$ cat config.mk
export PLATFORM = asap7
export DESIGN_NAME = vga_sync_gen_flat
export DESIGN_NICKNAME = d
export VERILOG_FILES = /design/src/rtl/vga_sync_gen_if.sv /design/src/rtl/vga_sync_gen.sv /design/src/flat_wrapper.sv
export SDC_FILE = /design/constraint.sdc
export NUM_CORES = 1
export LEC_CHECK = 0
export BUFFER_PORTS_ARGS = -buffer_cell BUFx2_ASAP7_75t_R
export CAP_MARGIN = 20
export CELL_PAD_IN_SITES_DETAIL_PLACEMENT = 0
export CELL_PAD_IN_SITES_GLOBAL_PLACEMENT = 1
export CORE_ASPECT_RATIO = 1.4
export CORE_UTILIZATION = 40
export CORNER = TC
export CTS_BUF_LIST = BUFx8_ASAP7_75t_R
export DETAILED_ROUTE_END_ITERATION = 16
export GPL_TIMING_DRIVEN = 1
export PLACE_DENSITY = 0.72
export SKIP_LAST_GASP = 1
export SLEW_MARGIN = 25
export SYNTH_ARGS = -nofsm -noshare
export SYNTH_HDL_FRONTEND = slang
export SYNTH_SLANG_ARGS = --single-unit
$ cat constraint.sdc
# times in ps, capacitances in fF
create_clock -name clk -period 410 [get_ports clk]
set_input_delay 20.5 -clock clk [delete_from_list [all_inputs] [get_ports clk]]
set_output_delay 20.5 -clock clk [all_outputs]
set_load 1 [all_outputs]
$ cat src/rtl/vga_sync_gen_if.sv
`default_nettype none
// ============================================================================
// Module   : vga_sync_gen_if
// Brief    : Pixel interface between the VGA timing generator, the renderer
//            and the monitor pins.
// Revision : 1.0 - initial release
// ============================================================================

interface vga_sync_gen_if;
    logic [10:0] x;
    logic [10:0] y;
    logic        pix_en;
    logic        frame_start;
    logic [7:0]  rgb_in;
    logic        video_on;
    logic        hsync;
    logic        vsync;
    logic [7:0]  rgb_out;

    // Timing generator side
    modport master (
        input  rgb_in,
        output x, y, pix_en, frame_start, video_on, hsync, vsync, rgb_out
    );

    // Renderer / pin consumer side
    modport slave (
        output rgb_in,
        input  x, y, pix_en, frame_start, video_on, hsync, vsync, rgb_out
    );
endinterface

`default_nettype wire

$ cat src/rtl/vga_sync_gen.sv
`default_nettype none
// ============================================================================
// Module   : vga_sync_gen
// Brief    : VGA timing generator. Scans x/y, samples the renderer colour one
//            pixel later and drives rgb/hsync/vsync pins mutually aligned.
// Revision : 1.0 - initial release
// ============================================================================

module vga_sync_gen #(
    parameter int CLK_DIV   = 2,
    parameter int H_VISIBLE = 640,
    parameter int H_FRONT   = 16,
    parameter int H_SYNC    = 96,
    parameter int H_BACK    = 48,
    parameter int V_VISIBLE = 480,
    parameter int V_FRONT   = 10,
    parameter int V_SYNC    = 2,
    parameter int V_BACK    = 33
) (
    input  logic              clk,
    input  logic              rst_n,
    vga_sync_gen_if.master    bus
);

    localparam int c_h_total = H_VISIBLE + H_FRONT + H_SYNC + H_BACK;
    localparam int c_v_total = V_VISIBLE + V_FRONT + V_SYNC + V_BACK;
    localparam int c_div_w   = (CLK_DIV > 1) ? $clog2(CLK_DIV) : 1;

    localparam logic [c_div_w-1:0] c_div_last = c_div_w'(CLK_DIV - 1);
    localparam logic [10:0] c_x_last   = 11'(c_h_total - 1);
    localparam logic [10:0] c_y_last   = 11'(c_v_total - 1);
    localparam logic [10:0] c_h_vis    = 11'(H_VISIBLE);
    localparam logic [10:0] c_v_vis    = 11'(V_VISIBLE);
    localparam logic [10:0] c_hs_first = 11'(H_VISIBLE + H_FRONT);
    localparam logic [10:0] c_hs_last  = 11'(H_VISIBLE + H_FRONT + H_SYNC - 1);
    localparam logic [10:0] c_vs_first = 11'(V_VISIBLE + V_FRONT);
    localparam logic [10:0] c_vs_last  = 11'(V_VISIBLE + V_FRONT + V_SYNC - 1);

    logic [c_div_w-1:0] div_cnt_q, div_cnt_d;
    logic               pix_en_q, pix_en_d;
    logic [10:0]        x_q, x_d;
    logic [10:0]        y_q, y_d;
    logic               frame_start_q, frame_start_d;
    logic               video_on_q, video_on_d;
    logic               hsync_q, hsync_d;
    logic               vsync_q, vsync_d;
    logic [7:0]         rgb_out_q, rgb_out_d;

    logic               w_visible;
    logic               w_x_wrap;
    logic               w_y_wrap;

    assign w_visible = (x_q < c_h_vis) && (y_q < c_v_vis);
    assign w_x_wrap  = (x_q == c_x_last);
    assign w_y_wrap  = (y_q == c_y_last);

    always_comb begin
        div_cnt_d     = (div_cnt_q == c_div_last) ? '0 : div_cnt_q + 1'b1;
        // The strobe is a registered copy of the terminal count, so the
        // counters below move on the edge after it is seen high.
        pix_en_d      = (div_cnt_q == c_div_last);
        x_d           = x_q;
        y_d           = y_q;
        frame_start_d = 1'b0;
        video_on_d    = video_on_q;
        hsync_d       = hsync_q;
        vsync_d       = vsync_q;
        rgb_out_d     = rgb_out_q;

        if (pix_en_q) begin
            video_on_d = w_visible;
            rgb_out_d  = w_visible ? bus.rgb_in : 8'h00;
            hsync_d    = ~((x_q >= c_hs_first) && (x_q <= c_hs_last));
            vsync_d    = ~((y_q >= c_vs_first) && (y_q <= c_vs_last));

            if (w_x_wrap) begin
                x_d = '0;
                if (w_y_wrap) begin
                    y_d           = '0;
                    frame_start_d = 1'b1;
                end else begin
                    y_d = y_q + 11'd1;
                end
            end else begin
                x_d = x_q + 11'd1;
            end
        end
    end

    always_ff @(posedge clk or negedge rst_n) begin
        if (!rst_n) begin
            div_cnt_q     <= '0;
            pix_en_q      <= 1'b0;
            x_q           <= '0;
            y_q           <= '0;
            frame_start_q <= 1'b0;
            video_on_q    <= 1'b0;
            hsync_q       <= 1'b1;
            vsync_q       <= 1'b1;
            rgb_out_q     <= 8'h00;
        end else begin
            div_cnt_q     <= div_cnt_d;
            pix_en_q      <= pix_en_d;
            x_q           <= x_d;
            y_q           <= y_d;
            frame_start_q <= frame_start_d;
            video_on_q    <= video_on_d;
            hsync_q       <= hsync_d;
            vsync_q       <= vsync_d;
            rgb_out_q     <= rgb_out_d;
        end
    end

    assign bus.x           = x_q;
    assign bus.y           = y_q;
    assign bus.pix_en      = pix_en_q;
    assign bus.frame_start = frame_start_q;
    assign bus.video_on    = video_on_q;
    assign bus.hsync       = hsync_q;
    assign bus.vsync       = vsync_q;
    assign bus.rgb_out     = rgb_out_q;

endmodule

`default_nettype wire

$ cat src/flat_wrapper.sv
// flat-port wrapper written by rule: the top's interface ports become plain ports
module vga_sync_gen_flat 
#(
    parameter int CLK_DIV   = 2,
    parameter int H_VISIBLE = 640,
    parameter int H_FRONT   = 16,
    parameter int H_SYNC    = 96,
    parameter int H_BACK    = 48,
    parameter int V_VISIBLE = 480,
    parameter int V_FRONT   = 10,
    parameter int V_SYNC    = 2,
    parameter int V_BACK    = 33
)
  (clk, rst_n, bus_rgb_in, bus_x, bus_y, bus_pix_en, bus_frame_start, bus_video_on, bus_hsync, bus_vsync, bus_rgb_out);
  vga_sync_gen_if bus_i ();
  input  logic clk;
  input  logic rst_n;
  input wire logic [$bits(bus_i.rgb_in)-1:0] bus_rgb_in;
  output wire logic [$bits(bus_i.x)-1:0] bus_x;
  output wire logic [$bits(bus_i.y)-1:0] bus_y;
  output wire logic [$bits(bus_i.pix_en)-1:0] bus_pix_en;
  output wire logic [$bits(bus_i.frame_start)-1:0] bus_frame_start;
  output wire logic [$bits(bus_i.video_on)-1:0] bus_video_on;
  output wire logic [$bits(bus_i.hsync)-1:0] bus_hsync;
  output wire logic [$bits(bus_i.vsync)-1:0] bus_vsync;
  output wire logic [$bits(bus_i.rgb_out)-1:0] bus_rgb_out;
  assign bus_i.rgb_in = bus_rgb_in;
  assign bus_x = bus_i.x;
  assign bus_y = bus_i.y;
  assign bus_pix_en = bus_i.pix_en;
  assign bus_frame_start = bus_i.frame_start;
  assign bus_video_on = bus_i.video_on;
  assign bus_hsync = bus_i.hsync;
  assign bus_vsync = bus_i.vsync;
  assign bus_rgb_out = bus_i.rgb_out;
  vga_sync_gen #(.CLK_DIV(CLK_DIV), .H_VISIBLE(H_VISIBLE), .H_FRONT(H_FRONT), .H_SYNC(H_SYNC), .H_BACK(H_BACK), .V_VISIBLE(V_VISIBLE), .V_FRONT(V_FRONT), .V_SYNC(V_SYNC), .V_BACK(V_BACK)) u_core (.clk(clk), .rst_n(rst_n), .bus(bus_i));
endmodule
==> metrics.md, run 1 <==
| Metric | Value |
|---|---|
| Worst Tran Pin Value | `around 170 ps` |
| Commonest non-fill, non-tap cells in the layout | `52 x BUFx2, 39 x INVx1, 36 x DFFASRHQNx1, 36 x TIEHIx1, 13 x OR4x1` |
| Synthesized cell area | `approximately 26 sq um` |
| Max Clock Freq | `3520 MHz` |
| CP Max Fanout | `10` |
| Crit Reg-Reg Endpoint | `u_core.bus.y[7]` |
| Yosys top cell by area | `DFFASRHQNx1` |
| Placeable Area | `roughly 64 sq um` |
| TritonCTS Buffers | `5` |
| Total Wirelength | `536 microns` |
| Arr. time, crit path | `around 310 ps` |
| Height of the die | `about 12 microns` |
| GPL Wtd Cong | `between 0.4 and 0.5` |
| Seq/Total Area, Yosys | `between 50% and 60%` |
| HPWL after detailed placement | `just under 400 microns` |
| Final Hold Violating Endpoints | `6` |
| Clock skew | `roughly 2.9 ps` |
| RR Startpoint | `u_core.bus.pix_en` |
| GR peak layer | `M3` |
| Gr usage total | `under 10%` |
| Routed wire per std cell | `1.61 microns` |
| Ant. Diodes | `0` |
| Most common cell after layout, fill and taps aside | `BUFx2` |
| Simple-Gate Fraction of Synth Area | `between 10% and 20%` |
| Post-CTS repair timing setup buffer count | `0` |
| CTS Root Cell | `BUFx8` |
| Fillers | `380` |
| Max Cap Violations | `0` |
| Area grow syn2layout | `30.5%` |
| Hold WS | `-1.49 ps` |
| Failing checks | `hold timing` |
| Worst slew margin | `between 40% and 50%` |
| HP Class | `input port to asynchronous set/reset pin` |
| PostCTS Resize Cnt | `0` |
| R2r setup slk | `126 ps` |
| Largest cells by area after synthesis | `DFFASRHQNx1 52%, INVx1 6.5%, XNOR2x2 5.5%, OR4x1 5.0%, AO22x1 4.0%` |
| Int Pwr | `between 0.1 and 0.15 mW` |
| Status | `finished, violations left` |
| Main combinational cell family by area after synthesis | `simple AND/OR/NAND/NOR gates` |
| Critical path startpoint | `u_core.bus.pix_en` |
| CP Capture Type | `flip-flop` |
| Xor/xnor share of the synthesized area | `under 10%` |
| Avg Vias per Cell | `5.71` |
| Share of cells above drive strength 1 | `around 32%` |
| 1st-pass router iterations | `2` |
| Starting density of the core | `slightly above 40%` |
| Clock network power share | `around 51%` |
| # rows | `35` |
| Adder-Cell Fraction of Synth Area | `0%` |
| First-pass GRT wire length | `~890 microns` |
| Syn_area_per_cell | `about 0.15 sq um` |
| Post-route ant nets | `0` |
| Area of the die | `103 sq um` |
| Sw Share | `roughly 28%` |
| Max Root-Sink Buffers | `2` |
| RSZ-0062 raised after global routing | `false` |
| Total gr overflow | `0` |
| Post-synthesis compound-gate area fraction | `roughly 11%` |
| Vias in the first global route | `approximately 1900` |
| Final Net Count | `272` |
| Flop pwr share | `between 40% and 50%` |
| WP data required | `439 ps` |
| Die W | `a little under 9 microns` |
| TritonCTS clock tree | `built` |
| Detailed-route via count | `between 1500 and 2000` |
| Combinational share of power | `between 6 and 7%` |
| Final setup viols | `0` |
| CP Class | `flip-flop to flip-flop` |
| Register bit total from synthesis | `36` |
| Pwr/cell area | `4740 mW/mm^2` |
| Cells after synthesis | `~170` |
| Sw Pwr | `0.0461 mW` |
| CTS Sinks | `36` |
| Max-slew violations | `0` |
| GR Util M4 | `roughly 2.4%` |
| Leak pwr | `25.7 nW` |
| Clock latency on the worst-skew pair | `around 48 ps` |
| Maximum vdd drop | `around 0.0015 V` |
| Synth warnings | `1` |
| M3 usage | `14.0%` |
| Register-to-Register Path Depth | `4` |
| H-tree Lvls | `2` |
| 1st-iter DRT viols | `26` |
| Crit start category | `flip-flop` |
| Final period util | `between 60% and 70%` |
| Setup TNS | `0 ps` |
| Global routing usage on M2 | `between 10 and 15%` |
| Min Tclk post-route | `around 280 ps` |
| # port buffers | `44` |
| Top-area cell type share of the netlist area | `51.8%` |
| Final Power | `roughly 0.16 mW` |
| Ports | `45` |
| Worst-path clk slew | `between 15 and 20 ps` |
| Synth unique cells | `29` |
| Largest net degree at the start of global routing | `37` |
| # DRC | `0` |
-- what timing repair did --
action                                 in CTS  in global routing
endpoints found under the hold margin       8                  0
setup endpoints to repair                   0                  0
hold buffers                                8                  0
-- metal layers --
layer  up-vias  wire [microns]
M1         711               -
M2        1058             194
M3         105             269
M4          26              50
M5           0              22
M6           0               0
M7           -               0
-- cells by family (layout without fill, tap and decap cells) --
family,count (synthesis),count (layout)
AOI/OAI and AO/OA,24,24
xor gates and xnor gates,14,14
buffers and inverters,45,100
DFF,36,36
other,1,36
and+or+nand+nor,53,53
-- worst max-delay path: stages (launching register included) --
cell and delay (ps):
DFFASRHQNx1 81, OR5x1 70, OR2x2 46, OR5x1 52
XNOR2x1 14
-- power by group through the flow --
stage                     clock (mW)  combinational [mW]  sequential, mW
after floorplan                    0             0.00411          0.0705
after global placement             0             0.00899          0.0705
after detailed placement           0             0.00902          0.0706
after CTS                     0.0844              0.0103          0.0689
after global routing          0.0874              0.0112          0.0689
final                         0.0838              0.0103          0.0689
-- worst max path at each step --
stage                            to  cells after the start  slack (ps)
floorplan           u_core.bus.y[7]                      5         137
global placement    u_core.bus.y[7]                      4         128
detailed placement  u_core.bus.y[7]                      4         123
CTS                 u_core.bus.y[7]                      4         126
global route        u_core.bus.y[1]                      4         118
finish              u_core.bus.y[7]                      4         126
-- cell usage after synthesis (all sizes together) --
library cell  number
INV               39
DFFASRHQN         36
OR4               13
XNOR2             13
AO22               8
AND3               6
AO21               6
BUF                6
NOR2               6
OR3                6
OR5                5
AND2               4
AND4               4
OR2                4
OA21               3
NAND2              2
OAI21              2
AND5               1
AO31               1
AO32               1
AOI21              1
NAND3              1
NOR3               1
OA211              1
OA221              1
TIEHI              1
XOR2               1
-- final cells by class --
cell class	instances	area (sq um)	area share (%)
Tap cell	70	2.04	5.94
Inverter	39	1.71	4.96
Clock inverter	3	0.219	0.636
Clock buffer	5	0.875	2.54
Sequential cell	36	13.6	39.7
Multi-Input combinational cell	91	10.4	30.4
Timing Repair Buffer	53	3.88	11.3
Tie cell	36	1.57	4.58
-- state kept, by name (all words and copies together), names as in the netlist --
signal	count
u_core.bus.pix_en	1
u_core.bus.video_on	1
u_core.bus.hsync	1
u_core.bus.frame_start	1
u_core.bus.rgb_out	8
u_core.bus.vsync	1
u_core.div_cnt_q	1
u_core.bus.x	11
u_core.bus.y	11
-- metrics by stage --
stage               cells  hold slack [ps]  util (%)  worst slack [ps]  instance area (sq um)
floorplan             208            -6.17         -               137                   27.9
detailed placement    317             45.0      50.9               123                   32.7
global route          333             2.70      53.5               118                   34.4
global placement      317             44.7      50.9               128                   32.7
CTS                   333             1.80      53.5               126                   34.4
finish                333            -1.49      53.5               126                   34.4
Power figures use the tool's default switching activity.
==> run 2, diff against run 1 <==
Settings changed: PLACE_DENSITY 0.72 to 0.75.
Clock period 410 ps to 260 ps, I/O delays scaled along.
==> run 2 against run 1 <==
The run now ends clean. Non-clock buffer count rose by 20. Worst hold slack improved by 3.7 ps. Global-route usage rose by 0.070 points. First-iteration DRC count rose by 7.7%. Clock skew fell by 0.42 ps. Die area did not move. Sequential share of layout area fell by 1.9 points. Cell count rose by 6.0%. Clock-buffer cell count did not move. Total power rose by 57%. Via count rose by 3.9%. Critical endpoint unchanged. Largest cell class unchanged.
==> metrics.md, run 2 (synthesis gave the netlist of run 1 again) <==
| Metric | Value |
|---|---|
| Starting density of the core | `41.0% (unchanged)` |
| First-pass GRT wire length | `882 microns (was 889 microns)` |
| HPWL after detailed placement | `419 microns (was 389 microns)` |
| # port buffers | `44 (unchanged)` |
| # DRC | `0 (unchanged)` |
| Hold Path Depth | `3` |
| CP Cell Sequence | `OR5x1 > OR2x2 > OR5x1 > XNOR2x1 (unchanged)` |
| TritonCTS clock tree | `built (unchanged)` |
| Die W | `8.86 microns (unchanged)` |
| Combinational share of power | `6.9% (was 6.3%)` |
| Max-slew violations | `0 (unchanged)` |
| RSZ-0062 raised after global routing | `false (unchanged)` |
| Clock latency on the worst-skew pair | `48 ps (about the same)` |
| Slowest stage delay, CP | `64 ps (was 81 ps)` |
| Storage cell area | `13.6 sq um (unchanged)` |
| Detailed-route via count | `1975 (was 1900)` |
| Final Hold Violating Endpoints | `0 (was 6)` |
| Leak pwr | `29.2 nW (was 25.7 nW)` |
| Routed wire per std cell | `1.53 microns (was 1.61 microns)` |
| 1st-pass router iterations | `2 (unchanged)` |
| Sw Pwr | `0.0711 mW (was 0.0461 mW)` |
| Ports | `45 (unchanged)` |
| Area of the die | `103 sq um (unchanged)` |
| Total gr overflow | `0 (unchanged)` |
| Post-CTS repair timing setup buffer count | `0 (unchanged)` |
| CP Capture Type | `flip-flop (unchanged)` |
| Avg Vias per Cell | `5.59 (was 5.71)` |
| M3 usage | `14.9% (was 14.0%)` |
| Final period util | `97.6% (was 69.3%)` |
| Most used cell, CP | `OR5x1 (unchanged)` |
| Arr. time, crit path | `283 ps (was 314 ps)` |
| Multi-input gate area | `10.4 sq um (unchanged)` |
| CTS Root Cell | `BUFx8 (unchanged)` |
| Height of the die | `11.6 microns (unchanged)` |
| GR Util M4 | `1.90% (was 2.42%)` |
| Total Wirelength | `541 microns (was 536 microns)` |
| 1st-iter DRT viols | `28 (was 26)` |
| Global routing usage on M2 | `12.9% (was 13.8%)` |
| Setup TNS | `0 ps (unchanged)` |
| Worst-path clk slew | `16 ps (was 17 ps)` |
| Sw Share | `27.7% (was 28.3%)` |
| Status | `finished, final reports clean (was finished, violations left)` |
| Max Clock Freq | `3940 MHz (was 3520 MHz)` |
| CP Class | `flip-flop to flip-flop (unchanged)` |
| Utilization after layout | `56.1% (was 53.5%)` |
| Area grow syn2layout | `36.9% (was 30.5%)` |
| Max Root-Sink Buffers | `2 (unchanged)` |
| Post-route ant nets | `0 (unchanged)` |
| Flop pwr share | `42.4% (was 42.3%)` |
| Clock network power share | `50.8% (was 51.4%)` |
| Register-to-Register Path Depth | `4 (unchanged)` |
| GR peak layer | `M3 (unchanged)` |
| Worst slew margin | `70.8% (was 48.1%)` |
| Placeable Area | `64.3 sq um (unchanged)` |
| CTS Sinks | `36 (unchanged)` |
| # rows | `35 (unchanged)` |
| Ant. Diodes | `0 (unchanged)` |
| Worst Tran Pin Value | `93.4 ps (was 166 ps)` |
| Largest net degree at the start of global routing | `22 (was 37)` |
| Hold WS | `2.25 ps (was -1.49 ps)` |
| WP data required | `289 ps (was 439 ps)` |
| HP Class | `input port to flip-flop (was input port to asynchronous set/reset pin)` |
| Final setup viols | `0 (unchanged)` |
| Final Net Count | `292 (was 272)` |
| GPL Wtd Cong | `0.541 (was 0.496)` |
| CP max-delay cell | `OR5x1 (was DFFASRHQNx1)` |
| Share of cells above drive strength 1 | `37.1% (was 32.3%)` |
| TritonCTS Buffers | `5 (unchanged)` |
| Min Tclk post-route | `254 ps (was 284 ps)` |
| Most common cell after layout, fill and taps aside | `BUFx2 (unchanged)` |
| Maximum vdd drop | `0.00304 V (was 0.00155 V)` |
| Pwr/cell area | `7110 mW/mm^2 (was 4740 mW/mm^2)` |
| Crit start category | `flip-flop (unchanged)` |
| Gr usage total | `6.84% (was 6.77%)` |
| Commonest non-fill, non-tap cells in the layout | `56 x BUFx2, 39 x INVx1, 36 x DFFASRHQNx1, 36 x TIEHIx1, 17 x BUFx3 (was 52 x BUFx2, 39 x INVx1, 36 x DFFASRHQNx1, 36 x TIEHIx1, 13 x OR4x1)` |
| Max Cap Violations | `0 (unchanged)` |
| H-tree Lvls | `2 (unchanged)` |
| CP Max Fanout | `10 (unchanged)` |
| Int Pwr | `0.185 mW (was 0.117 mW)` |
| Clock skew | `2.45 ps (was 2.87 ps)` |
| Vias in the first global route | `1900 (was 1853)` |
| Fillers | `385 (was 380)` |
-- run 2: cell types whose count changed in the layout (fill, tap and decap cells not counted), sizes merged --
cell  change
BUF      +20
-- run 2: final timing paths --
kind	endpoint	slack [ps]	start
worst max-delay path	u_core.bus.y[7]	6	u_core.bus.x[2]
worst min-delay path	u_core.bus.rgb_out[4]	2	bus_rgb_in[4]
worst max register to register	u_core.bus.y[7]	6	u_core.bus.x[2]
worst min register to register	u_core.div_cnt_q	47	u_core.div_cnt_q
max in group asynchronous	u_core.bus.rgb_out[0]	184	rst_n
min in group asynchronous	u_core.bus.vsync	5	rst_n
-- run 2: metal layers --
| layer | vias to the layer above | part of all wire [%] | wire length [microns] |
|---|---|---|---|
| M1 | 750 | - | - |
| M2 | 1104 | 35 | 188 |
| M3 | 91 | 53 | 287 |
| M4 | 30 | 6.5 | 35 |
| M5 | 0 | 5.5 | 30 |
| M6 | 0 | 0 | 0 |
| M7 | - | 0 | 0 |
-- run 2: layout make-up --
class,instances,share of cell area (%)
multi-input cells,91,28.9
clock buffers,5,2.43
flip-flops and latches,36,37.8
tie cells,36,4.37
repair buffers,73,15.4
well taps,70,5.66
clock inverters,3,0.606
inverters,39,4.73
-- run 2: critical path, delay by kind of cell, from the launching register on --
| kind | cells | cell delay (ps) |
|---|---|---|
| xor+xnor | 1 | 14 |
| flops | 1 | 60 |
| simple gates | 3 | 160 |
-- run 2: stage by stage --
step	power, mW	std cells	instance area (sq um)	setup WS, ps
2_1_floorplan	0.118	208	27.9	-11.4
3_3_place_gp	0.126	333	34.1	8.35
3_5_place_dp	0.126	333	34.1	6.45
4_1_cts	0.259	353	36.1	8.65
5_1_grt	0.266	353	36.1	2.73
6_report	0.257	353	36.1	6.12
-- run 2: power groups by stage --
stage	clock [mW]	combinational (mW)	sequential [mW]
detailed placement	0	0.0145	0.111
global placement	0	0.0145	0.111
global route	0.138	0.0190	0.109
finish	0.130	0.0176	0.109
CTS	0.133	0.0177	0.109
floorplan	0	0.00648	0.111
-- run 2: repair_timing --
item / 4_1_cts / 5_1_grt
hold endpoints to repair: 31 / 0
gates resized for setup: 0 / 0
hold buffers: 12 / 0
==> run 3, diff against run 2 <==
Settings changed: PLACE_DENSITY 0.75 to 0.72.
Clock period 260 ps to 246 ps, I/O delays scaled along.
==> run 3 against run 2 <==
The flow now finishes with violations (setup timing). Core utilization grew 1.3 points. Critical path type unchanged. Non-clock buffer count grew 8. Via count grew 3.9%. Worst hold slack worse by 0.53 ps. Setup slack got worse by 15 ps. Combinational power rose by 5%. Wire length grew 4.3%. Largest cell class unchanged. Largest power group unchanged. Fmax fell by 0.36%. Sequential share of layout area fell by 0.87 points. Sequential power is 6% higher.
==> metrics.md, run 3 (synthesis gave the netlist of run 1 again) <==
| Metric | Value |
|---|---|
| # rows | `35 (unchanged)` |
| Max Root-Sink Buffers | `2 (unchanged)` |
| HPWL after detailed placement | `435 microns (was 419 microns)` |
| Gr usage total | `7.04% (was 6.84%)` |
| Final setup viols | `10 (was 0)` |
| Commonest non-fill, non-tap cells in the layout | `55 x BUFx2, 39 x INVx1, 36 x DFFASRHQNx1, 36 x TIEHIx1, 25 x BUFx3 (was 56 x BUFx2, 39 x INVx1, 36 x DFFASRHQNx1, 36 x TIEHIx1, 17 x BUFx3)` |
| M3 routed WL | `285 microns (was 287 microns)` |
| Sw Pwr | `0.0747 mW (was 0.0711 mW)` |
| Hold WS | `1.72 ps (was 2.25 ps)` |
| Most common cell after layout, fill and taps aside | `BUFx2 (unchanged)` |
| Clock skew | `3.05 ps (was 2.45 ps)` |
| WP data required | `288 ps (was 289 ps)` |
| Largest net degree at the start of global routing | `18 (was 22)` |
| CP Cell Sequence | `OR5x1 > OR4x1 > OA221x2 > AO21x1 (was OR5x1 > OR2x2 > OR5x1 > XNOR2x1)` |
| Flop pwr share | `42.5% (was 42.4%)` |
| Failing checks | `setup timing` |
| Arr. time, crit path | `296 ps (was 283 ps)` |
| Min Tclk post-route | `255 ps (was 254 ps)` |
| Leak pwr | `31.4 nW (was 29.2 nW)` |
| Height of the die | `11.6 microns (unchanged)` |
| Die W | `8.86 microns (unchanged)` |
| 1st-iter DRT viols | `27 (was 28)` |
| Wl on M2 | `213 microns (was 188 microns)` |
| Cell family with most CP delay | `simple AND/OR/NAND/NOR gates (unchanged)` |
| Final Hold Violating Endpoints | `0 (unchanged)` |
| Placeable Area | `64.3 sq um (unchanged)` |
| Starting density of the core | `41.0% (unchanged)` |
| Worst Tran Pin Value | `82.4 ps (was 93.4 ps)` |
| TritonCTS Buffers | `5 (unchanged)` |
| Area grow syn2layout | `40.1% (was 36.9%)` |
| HP Class | `input port to flip-flop (unchanged)` |
| Worst-path clk slew | `15 ps (was 16 ps)` |
| Fin cells | `361 (was 353)` |
| Max Cap Violations | `0 (unchanged)` |
| RSZ-0062 raised after global routing | `true (was false)` |
| Vias in the first global route | `1945 (was 1900)` |
| Avg Vias per Cell | `5.68 (was 5.59)` |
| M4 WL | `47 microns (was 35 microns)` |
| Pwr/cell area | `7320 mW/mm^2 (was 7110 mW/mm^2)` |
| CTS Root Cell | `BUFx8 (unchanged)` |
| Crit start category | `flip-flop (unchanged)` |
| Final Net Count | `300 (was 292)` |
| Max Clock Freq | `3920 MHz (was 3940 MHz)` |
| Post-DP Area | `34.9 sq um (was 34.1 sq um)` |
| Cells after DPL | `342 (was 333)` |
| 1st-pass router iterations | `4 (was 2)` |
| Status | `finished, violations left (was finished, final reports clean)` |
| Sw Share | `27.6% (was 27.7%)` |
| Max-slew violations | `0 (unchanged)` |
| CP max-delay cell | `OR5x1 (unchanged)` |
| Design Area, Final | `36.9 sq um (was 36.1 sq um)` |
| Combinational share of power | `6.8% (was 6.9%)` |
| First-pass GRT wire length | `922 microns (was 882 microns)` |
| CP Max Fanout | `4 (was 10)` |
| H-tree Lvls | `2 (unchanged)` |
| Share of cells above drive strength 1 | `39.2% (was 37.1%)` |
| WP buf/inv | `0 (unchanged)` |
| CP Capture Type | `flip-flop (unchanged)` |
| # DRC | `0 (unchanged)` |
| Final Power | `0.270 mW (was 0.257 mW)` |
| GR Util M4 | `2.46% (was 1.90%)` |
| Setup TNS | `-36.7 ps (was 0 ps)` |
| Utilization after layout | `57.4% (was 56.1%)` |
| Ports | `45 (unchanged)` |
| Post-CTS repair timing setup buffer count | `0 (unchanged)` |
| Setup WS pre-CTS | `-10.8 ps (was 6.45 ps)` |
| Routed wire per std cell | `1.56 microns (was 1.53 microns)` |
| Int Pwr | `0.195 mW (was 0.185 mW)` |
| Area of the die | `103 sq um (unchanged)` |
| Final period util | `104% (was 97.6%)` |
| CTS Sinks | `36 (unchanged)` |
| Final setup margin | `-8.81 ps (was 6.12 ps)` |
| # port buffers | `44 (unchanged)` |
| M3 usage | `14.9% (unchanged)` |
| Worst slew margin | `74.3% (was 70.8%)` |
| GR peak layer | `M3 (unchanged)` |
| Clock latency on the worst-skew pair | `48 ps (about the same)` |
| Ant. Diodes | `0 (unchanged)` |
| GPL Wtd Cong | `0.506 (was 0.541)` |
| Total Wirelength | `564 microns (was 541 microns)` |
| Global routing usage on M2 | `14.8% (was 12.9%)` |
| Clock network power share | `50.7% (was 50.8%)` |
| Maximum vdd drop | `0.00307 V (was 0.00304 V)` |
| Post-route ant nets | `0 (unchanged)` |
| Slowest stage delay, CP | `67 ps (was 64 ps)` |
| CP Class | `flip-flop to flip-flop (unchanged)` |
| Detailed-route via count | `2052 (was 1975)` |
| TritonCTS clock tree | `built (unchanged)` |
| Total gr overflow | `0 (unchanged)` |
-- run 3: changes by cell type in the layout (fill, tap and decap cells not counted), sizes merged --
cell	previous run	this run
BUF	78	86
-- run 3: worst paths after layout --
path                            slack, ps              from                    end  cells after the start
max in group asynchronous             176             rst_n  u_core.bus.rgb_out[1]                      4
worst max register to register         -9   u_core.bus.x[2]        u_core.bus.x[9]                      4
min in group asynchronous               5             rst_n  u_core.bus.rgb_out[3]                      3
worst min-delay path                    2     bus_rgb_in[5]  u_core.bus.rgb_out[5]                      3
worst max-delay path                   -9   u_core.bus.x[2]        u_core.bus.x[9]                      4
worst min register to register         47  u_core.div_cnt_q       u_core.div_cnt_q                      0
-- run 3: worst min-delay path: cells and delay by family --
kind	cells	cell delay (ps)
buffers and inverters	2	31
AOI/OAI and AO/OA	1	19
-- run 3: routing by layer --
metal / vias to the layer above / share of wire, %
M7: - / 0
M5: 0 / 3.0
M3: 117 / 51
M6: 0 / 0
M1: 768 / -
M2: 1146 / 38
M4: 21 / 8.3
-- run 3: power by group through the flow --
stage	registers (mW)	clock network [mW]	logic, mW
floorplan	0.118	0	0.00685
global placement	0.118	0	0.0153
CTS	0.115	0.139	0.0185
finish	0.115	0.137	0.0184
global route	0.115	0.145	0.0200
detailed placement	0.118	0	0.0154
-- run 3: timing repair --
action | CTS | global route
hold buffers | 11 | 0
resized for setup | 2 | 1
endpoints found under the hold margin | 31 | 0
pin swaps | 2 | 0
endpoints found under the setup margin | 12 | 21
-- run 3: cell type report --
class / instances / area [sq um]
Timing Repair Buffer: 81 / 6.31
Sequential cell: 36 / 13.6
Clock buffer: 5 / 0.875
Multi-Input combinational cell: 91 / 10.5
Fill cell: 378 / 27.4
Tap cell: 70 / 2.04
Inverter: 39 / 1.71
Clock inverter: 3 / 0.219
Tie cell: 36 / 1.57
